--- src/rtl/arena_render_if.sv ---
// Pixel-stage bus for arena_render: VGA timing in, map write port, DAC outputs.
// Signal names follow the existing VGA timing generator and DAC wiring.
interface arena_render_if;
  logic       HS, VS, blank, SOF, SOL, EOL;
  logic       wr_en;
  logic [4:0] wr_col;
  logic [3:0] wr_row;
  logic [1:0] wr_type;
  logic       wr_ready, init_done;
  logic [7:0] R, G, B;
  logic       VGA_HS, VGA_VS, VGA_BLANK;

  modport master (
    output HS, VS, blank, SOF, SOL, EOL, wr_en, wr_col, wr_row, wr_type,
    input  wr_ready, init_done, R, G, B, VGA_HS, VGA_VS, VGA_BLANK
  );
  modport slave (
    input  HS, VS, blank, SOF, SOL, EOL, wr_en, wr_col, wr_row, wr_type,
    output wr_ready, init_done, R, G, B, VGA_HS, VGA_VS, VGA_BLANK
  );
endinterface

--- src/rtl/arena_render.sv ---
// Arena pixel colour stage: cell tracking, 20x15 tile map, 3-stage colour pipe.
// Optional ARENA_GRID_EN draws a darker grid line on the top/left pixel of empty cells.
module arena_render #(
  parameter int CELL_PX = 40,
  parameter int MAP_W   = 20,
  parameter int MAP_H   = 15,
  parameter int LAT     = 3
) (
  input logic           clock_50,
  input logic           reset_n,
  arena_render_if.slave bus
);
  localparam int          MAP_N     = MAP_W * MAP_H;
  localparam logic [5:0]  PX_LAST   = 6'(CELL_PX - 1);
  localparam logic [4:0]  COL_LAST  = 5'(MAP_W - 1);
  localparam logic [3:0]  ROW_LAST  = 4'(MAP_H - 1);
  localparam logic [8:0]  ADDR_LAST = 9'(MAP_N - 1);
  localparam logic [1:0]  T_EMPTY = 2'd0, T_WALL = 2'd1, T_BRICK = 2'd2, T_BOMB = 2'd3;
  localparam logic [23:0] EMPTY_RGB  = 24'h20A020;
  localparam logic [23:0] WALL_RGB   = 24'h808080;
  localparam logic [23:0] WEDGE_RGB  = 24'h404040;
  localparam logic [23:0] BRICK_RGB  = 24'hB04020;
  localparam logic [23:0] MORTAR_RGB = 24'h602010;

  typedef enum logic {S_INIT, S_RUN} state_t;

  state_t     r_state;
  logic [8:0] r_iaddr;
  logic [4:0] r_icol;
  logic [3:0] r_irow;
  logic       r_init_done, r_wr_ready;

  // Layout generator walks the map in address order, tracking col/row alongside.
  always_ff @(posedge clock_50 or negedge reset_n) begin
    if (!reset_n) begin
      r_state     <= S_INIT;
      r_iaddr     <= '0;
      r_icol      <= '0;
      r_irow      <= '0;
      r_init_done <= 1'b0;
      r_wr_ready  <= 1'b0;
    end else begin
      case (r_state)
        S_INIT: begin
          if (r_iaddr == ADDR_LAST) begin
            r_state     <= S_RUN;
            r_init_done <= 1'b1;
            r_wr_ready  <= 1'b1;
          end else begin
            r_iaddr <= r_iaddr + 9'd1;
            if (r_icol == COL_LAST) begin
              r_icol <= '0;
              r_irow <= r_irow + 4'd1;
            end else begin
              r_icol <= r_icol + 5'd1;
            end
          end
        end
        default: r_state <= S_RUN;
      endcase
    end
  end

  logic       w_init_wall, w_wr_ok, w_map_we;
  logic [8:0] w_wr_addr, w_map_waddr;
  logic [1:0] w_map_wdata;
  logic [1:0] r_map [MAP_N];

  assign w_init_wall = (r_irow == 4'd0) || (r_irow == ROW_LAST) ||
                       (r_icol == 5'd0) || (r_icol == COL_LAST) ||
                       (!r_icol[0] && !r_irow[0]);
  assign w_wr_addr   = 9'(bus.wr_row) * 9'(MAP_W) + 9'(bus.wr_col);
  assign w_wr_ok     = (r_state == S_RUN) && (bus.wr_col <= COL_LAST) && (bus.wr_row <= ROW_LAST);
  assign w_map_we    = (r_state == S_INIT) || (bus.wr_en && w_wr_ok);
  assign w_map_waddr = (r_state == S_INIT) ? r_iaddr : w_wr_addr;
  assign w_map_wdata = (r_state == S_INIT) ? (w_init_wall ? T_WALL : T_EMPTY) : bus.wr_type;

  always_ff @(posedge clock_50) begin
    if (w_map_we) r_map[w_map_waddr] <= w_map_wdata;
  end

  // SOL/SOF force the current pixel to the line/frame origin without waiting a cycle.
  logic [5:0] r_px, r_py, w_cur_px, w_cur_py;
  logic [4:0] r_col, w_cur_col;
  logic [3:0] r_row, w_cur_row;

  assign w_cur_px  = bus.SOL ? '0 : r_px;
  assign w_cur_col = bus.SOL ? '0 : r_col;
  assign w_cur_py  = bus.SOF ? '0 : r_py;
  assign w_cur_row = bus.SOF ? '0 : r_row;

  always_ff @(posedge clock_50 or negedge reset_n) begin
    if (!reset_n) begin
      r_px  <= '0;
      r_col <= '0;
      r_py  <= '0;
      r_row <= '0;
    end else begin
      if (bus.blank) begin
        if (w_cur_px == PX_LAST) begin
          r_px  <= '0;
          r_col <= (w_cur_col == COL_LAST) ? w_cur_col : w_cur_col + 5'd1;
        end else begin
          r_px  <= w_cur_px + 6'd1;
          r_col <= w_cur_col;
        end
      end
      if (bus.SOF) begin
        r_py  <= '0;
        r_row <= '0;
      end else if (bus.EOL) begin
        if (r_py == PX_LAST) begin
          r_py  <= '0;
          r_row <= (r_row == ROW_LAST) ? r_row : r_row + 4'd1;
        end else begin
          r_py <= r_py + 6'd1;
        end
      end
    end
  end

  logic [5:0]              r1_px, r1_py, r2_px, r2_py;
  logic [4:0]              r1_col;
  logic [3:0]              r1_row;
  logic [1:0]              r2_cell;
  logic [LAT-1:0][2:0]     r_sync_pipe;   // {HS, VS, blank} per stage
  logic [23:0]             r_rgb, w_rgb, w_empty_rgb;
  logic [8:0]              w_rd_addr;
  logic                    w_blank_s2;

  assign w_rd_addr  = 9'(r1_row) * 9'(MAP_W) + 9'(r1_col);
  assign w_blank_s2 = r_sync_pipe[LAT-2][0];

`ifdef ARENA_GRID_EN
  localparam logic [23:0] GRID_RGB = 24'h107010;
  assign w_empty_rgb = (r2_px == 6'd0 || r2_py == 6'd0) ? GRID_RGB : EMPTY_RGB;
`else
  assign w_empty_rgb = EMPTY_RGB;
`endif

  always_comb begin
    w_rgb = w_empty_rgb;
    case (r2_cell)
      T_WALL:  w_rgb = (r2_px == 6'd0 || r2_px == PX_LAST || r2_py == 6'd0 || r2_py == PX_LAST)
                       ? WEDGE_RGB : WALL_RGB;
      T_BRICK: w_rgb = (r2_py == 6'd0 || r2_py == 6'd10 || r2_py == 6'd20 || r2_py == 6'd30)
                       ? MORTAR_RGB : BRICK_RGB;
      T_BOMB:  w_rgb = (r2_px >= 6'd8 && r2_px <= 6'd31 && r2_py >= 6'd8 && r2_py <= 6'd31)
                       ? 24'h000000 : w_empty_rgb;
      default: w_rgb = w_empty_rgb;
    endcase
    if (!w_blank_s2 || !r_init_done) w_rgb = '0;
  end

  always_ff @(posedge clock_50 or negedge reset_n) begin
    if (!reset_n) begin
      r1_px       <= '0;
      r1_py       <= '0;
      r1_col      <= '0;
      r1_row      <= '0;
      r2_px       <= '0;
      r2_py       <= '0;
      r2_cell     <= '0;
      r_rgb       <= '0;
      r_sync_pipe <= {LAT{3'b110}};
    end else begin
      r1_px       <= w_cur_px;
      r1_py       <= w_cur_py;
      r1_col      <= w_cur_col;
      r1_row      <= w_cur_row;
      r2_px       <= r1_px;
      r2_py       <= r1_py;
      r2_cell     <= r_map[w_rd_addr];
      r_rgb       <= w_rgb;
      r_sync_pipe <= {r_sync_pipe[LAT-2:0], {bus.HS, bus.VS, bus.blank}};
    end
  end

  assign bus.R         = r_rgb[23:16];
  assign bus.G         = r_rgb[15:8];
  assign bus.B         = r_rgb[7:0];
  assign bus.VGA_HS    = r_sync_pipe[LAT-1][2];
  assign bus.VGA_VS    = r_sync_pipe[LAT-1][1];
  assign bus.VGA_BLANK = r_sync_pipe[LAT-1][0];
  assign bus.wr_ready  = r_wr_ready;
  assign bus.init_done = r_init_done;
endmodule

--- src/flat_wrapper.sv ---
// flat-port wrapper written by rule: the top's interface ports become plain ports
module arena_render_flat 
#(
  parameter int CELL_PX = 40,
  parameter int MAP_W   = 20,
  parameter int MAP_H   = 15,
  parameter int LAT     = 3
)
  (clock_50, reset_n, bus_HS, bus_VS, bus_blank, bus_SOF, bus_SOL, bus_EOL, bus_wr_en, bus_wr_col, bus_wr_row, bus_wr_type, bus_wr_ready, bus_init_done, bus_R, bus_G, bus_B, bus_VGA_HS, bus_VGA_VS, bus_VGA_BLANK);
  arena_render_if bus_i ();
  input logic clock_50;
  input logic reset_n;
  input wire logic [$bits(bus_i.HS)-1:0] bus_HS;
  input wire logic [$bits(bus_i.VS)-1:0] bus_VS;
  input wire logic [$bits(bus_i.blank)-1:0] bus_blank;
  input wire logic [$bits(bus_i.SOF)-1:0] bus_SOF;
  input wire logic [$bits(bus_i.SOL)-1:0] bus_SOL;
  input wire logic [$bits(bus_i.EOL)-1:0] bus_EOL;
  input wire logic [$bits(bus_i.wr_en)-1:0] bus_wr_en;
  input wire logic [$bits(bus_i.wr_col)-1:0] bus_wr_col;
  input wire logic [$bits(bus_i.wr_row)-1:0] bus_wr_row;
  input wire logic [$bits(bus_i.wr_type)-1:0] bus_wr_type;
  output wire logic [$bits(bus_i.wr_ready)-1:0] bus_wr_ready;
  output wire logic [$bits(bus_i.init_done)-1:0] bus_init_done;
  output wire logic [$bits(bus_i.R)-1:0] bus_R;
  output wire logic [$bits(bus_i.G)-1:0] bus_G;
  output wire logic [$bits(bus_i.B)-1:0] bus_B;
  output wire logic [$bits(bus_i.VGA_HS)-1:0] bus_VGA_HS;
  output wire logic [$bits(bus_i.VGA_VS)-1:0] bus_VGA_VS;
  output wire logic [$bits(bus_i.VGA_BLANK)-1:0] bus_VGA_BLANK;
  assign bus_i.HS = bus_HS;
  assign bus_i.VS = bus_VS;
  assign bus_i.blank = bus_blank;
  assign bus_i.SOF = bus_SOF;
  assign bus_i.SOL = bus_SOL;
  assign bus_i.EOL = bus_EOL;
  assign bus_i.wr_en = bus_wr_en;
  assign bus_i.wr_col = bus_wr_col;
  assign bus_i.wr_row = bus_wr_row;
  assign bus_i.wr_type = bus_wr_type;
  assign bus_wr_ready = bus_i.wr_ready;
  assign bus_init_done = bus_i.init_done;
  assign bus_R = bus_i.R;
  assign bus_G = bus_i.G;
  assign bus_B = bus_i.B;
  assign bus_VGA_HS = bus_i.VGA_HS;
  assign bus_VGA_VS = bus_i.VGA_VS;
  assign bus_VGA_BLANK = bus_i.VGA_BLANK;
  arena_render #(.CELL_PX(CELL_PX), .MAP_W(MAP_W), .MAP_H(MAP_H), .LAT(LAT)) u_core (.clock_50(clock_50), .reset_n(reset_n), .bus(bus_i));
endmodule
--- config.mk ---
export PLATFORM = asap7
export DESIGN_NAME = arena_render_flat
export DESIGN_NICKNAME = d
export VERILOG_FILES = /design/src/rtl/arena_render_if.sv /design/src/rtl/arena_render.sv /design/src/flat_wrapper.sv
export SDC_FILE = /design/constraint.sdc
export NUM_CORES = 1
export LEC_CHECK = 0
export BUFFER_PORTS_ARGS = -buffer_cell BUFx4_ASAP7_75t_R
export CAP_MARGIN = 20
export CORE_MARGIN = 0.75
export CORE_UTILIZATION = 55
export CORNER = BC
export DETAILED_ROUTE_END_ITERATION = 7
export GPL_TIMING_DRIVEN = 0
export PLACE_DENSITY_LB_ADDON = 0.05
export SLEW_MARGIN = 20
export SYNTH_ARGS = -nofsm -noshare
export SYNTH_HDL_FRONTEND = slang
export SYNTH_SLANG_ARGS = --single-unit
--- constraint.sdc ---
# times in ps, capacitances in fF
create_clock -name clock_50 -period 1180 [get_ports clock_50]
set_input_delay 354 -clock clock_50 [delete_from_list [all_inputs] [get_ports clock_50]]
set_output_delay 354 -clock clock_50 [all_outputs]
set_load 2 [all_outputs]
==> qor.yml <==
clock_tree:
  cts_tree: "built"
  postCtsSetupBuffers: 0
  clockBufferDepth: 3
  cts-htree-levels: 2
  numClockSinks: 696
  root_buffer: "BUFx8"
  cts_buffers: 38
  insertion_delay_ps: 79
  cts_resized: 0
  postCtsHoldBufs: 0
  path_clk_slew_ps: 14
worst_setup_path:
  start_kind: "input pin"
  crit_required_ps: 1241
  cp.arrival_ps: 695
  cp_max_fo: 10
  reg2reg_slack_ps: 719
  setup.worst_path.class: "input pin to flip-flop"
  cp-end-kind: "flip-flop"
yosys:
  synth-main-ff-cell: "DFFHQNx1"
  seq_area_frac_synth_pct: 41.2
  yosys-top-cells-count: "600 x DFFHQNx1, 592 x NAND2x1, 382 x INVx1"
  synthXorXnorAreaFrac_pct: 0.915
  ys_ff_latch: 696
  synth_comb_area_leader: "simple AND/OR/NAND/NOR gates"
  synth_top_area_share_pct: 34.1
  ys_warn_count: 1
  yosys.area_share.simple_pct: 26.8
  synthDistinctLibCells: 48
  synth.most_common_cell: "DFFHQNx1"
  synth_fa_ha_area_share_pct: 0.261
  synth_compound_area_share_pct: 22.5
  synthArstFlopShare_pct: 13.8
  syn_inst: 4052
  synth_top_cell_by_area: "DFFHQNx1"
  synth_area_sq_um: 513
  yosys-top-cells-area: "DFFHQNx1 34%, NAND2x1 10%, DFFASRHQNx1 7.1%"
  synth.avg_cell_area_sq_um: 0.127
timing:
  hold_violations: 0
  max_freq_mhz: 1580
  rsz0062_at_grt: "false"
  finClkSkew_ps: 9.02
  period_minus_slack_ps: 634
  fin_tns_setup_ps: 0
  drv_slew: 0
  report.final.setup_viol: 0
  post-route-period-util_pct: 53.7
  worstMarginPinSlew_ps: 193
  fin_ws_ps: 546
  max_slew_margin_pct: 39.6
place:
  gp_congestion: 0.659
  dpl.hpwl_mm: 11.5
  pre_cts_slack_ps: 475
  port_buffers: 32
  place_area_sq_um: 530
route:
  routed_wl_mm: 16.3
  wl_per_cell_um: 3.59
  ant_nets: 0
  drt_pre_antenna_iters: 5
  via_count: 39445
  drcViolationCount: 0
  vias_per_cell: 8.69
  drt_iter0_markers: 1050
worst_hold_path:
  worst_hold_path_type: "flip-flop to flip-flop"
die:
  dieHeight_um: 32.1
  rows: 112
  die_w_um: 32.1
  num_io_pins: 49
  coreArea_sq_um: 923
  floorplan.initialDensity_pct: 55.6
  die-area_sq_um: 1030
global_route:
  grt.total_usage_pct: 18.3
  grt_max_degree: 97
  grt_util_m3_pct: 37.3
  grt_pass1_wl_mm: 22.0
  grt.overflow.total: 0
  gr-max-usage-layer: "M2"
  grt_pass1_vias: 32514
  m4_usage_pct: 7.25
  m2_usage_pct: 41.2
finish:
  fin_area_sq_um: 545
  drive_gt1_share_pct: 27.2
  finalNetCount: 4255
  syn_to_final_growth_pct: 6.21
  insertedDiodeCount: 0
  final_util_pct: 59.1
run:
  drv_cap: 0
pwr:
  irDropWorstVdd_uv: 1350
  power_density_nw_per_um2: 2890
  p_leak_nw: 388
run_status:
  status: "finished, final reports clean"
[report_power, final]
part           internal [W]  switching (W)  leakage (nW)
clock network      0.000343       0.000336          14.9
logic             0.0000188      0.0000236           279
registers          0.000850     0.00000622          94.5
[state kept, by name (all words and copies together) (netlist names), 5 cells and up]
name and count:
u_core.r1_py 6, u_core.r2_py 6, u_core.r1_col 5, u_core.r_px 6
u_core.r_rgb 11, u_core.r_sync_pipe 6, u_core.r_py 6, u_core.r_col 5
u_core.r_icol 5, u_core.r1_px 6, u_core.r_map 600, u_core.r2_px 6
u_core.r_iaddr 9
[layer usage]
layer,share of wire [%],wire (um),up-vias
M2,34,5470,21881
M1,-,-,13804
M4,15,2480,385
M7,0,0,-
M3,48,7770,3355
M5,3.2,528,20
M6,0.12,20,0
[cell type report]
type | count | area, sq um
multi-input combinational | 2646 | 259
tap | 281 | 8.19
buffer | 325 | 26.1
clock inverter | 11 | 1.53
sequential | 696 | 211
inverter | 383 | 16.8
clock buffer | 55 | 14.2
tie | 109 | 4.77
timing repair buffer | 32 | 3.27
fill | 5123 | 377
[placed cells by master, fill, tap and decap left out, drive strengths merged, types with 96 or more instances in the layout]
master and instances:
DFFHQN 600, OA211 306, TIEHI 96, NAND2 592, OAI21 209, AO21 226, DFFASRHQN 96, OR3 284
NOR2 340, OA21 241, INV 392, BUF 412, AND3 189
[critical path, stage by stage]
cell,delay (ps)
BUFx4,16
BUFx6f,15
AND2x2,17
FAx1,12
INVx1,14
FAx1,25
INVx1,21
MAJx2,22
AOI221x1,19
OR3x1,38
NOR2x1,26
BUFx3,29
BUFx3,25
AND3x1,32
NAND2x1,12
OAI21x1,7
[logic make-up (layout without fill, tap and decap cells)]
logic type	Yosys count	after routing
AOI/OAI and AO/OA	1062	1062
xor gates and xnor gates	29	29
adders and majority gates	8	8
buffers and inverters	708	806
DFF	696	696
other	2	109
and+or+nand+nor	1547	1547
[worst paths after layout]
path | start | to | depth (start not counted)
setup reg to reg | u_core.r1_row[1]$_DFF_PN0_ | u_core.r2_cell[1]$_DFF_PN0_ | 12
hold reg to reg | u_core.r1_px[1]$_DFF_PN0_ | u_core.r2_px[1]$_DFF_PN0_ | 1
min in group asynchronous | reset_n | u_core.r_py[0]$_DFFE_PN0P_ | 1
setup / recovery | bus_wr_row[0] | u_core.r_map[248][1]$_DFFE_PP_ | 16
max in group asynchronous | reset_n | u_core.r_sync_pipe[4]$_DFF_PN1_ | 1
hold / removal | u_core.r1_px[1]$_DFF_PN0_ | u_core.r2_px[1]$_DFF_PN0_ | 1
[per-stage QoR]
stage	hold WS [ps]	std cells	power, W
after floorplan	30.8	4159	0.000919
after global placement	31.0	4472	0.000928
after detailed placement	31.1	4472	0.000928
after CTS	27.0	4538	0.00158
final	27.2	4538	0.00158
after global routing	27.5	4538	0.00160
Power figures use the tool's default switching activity.
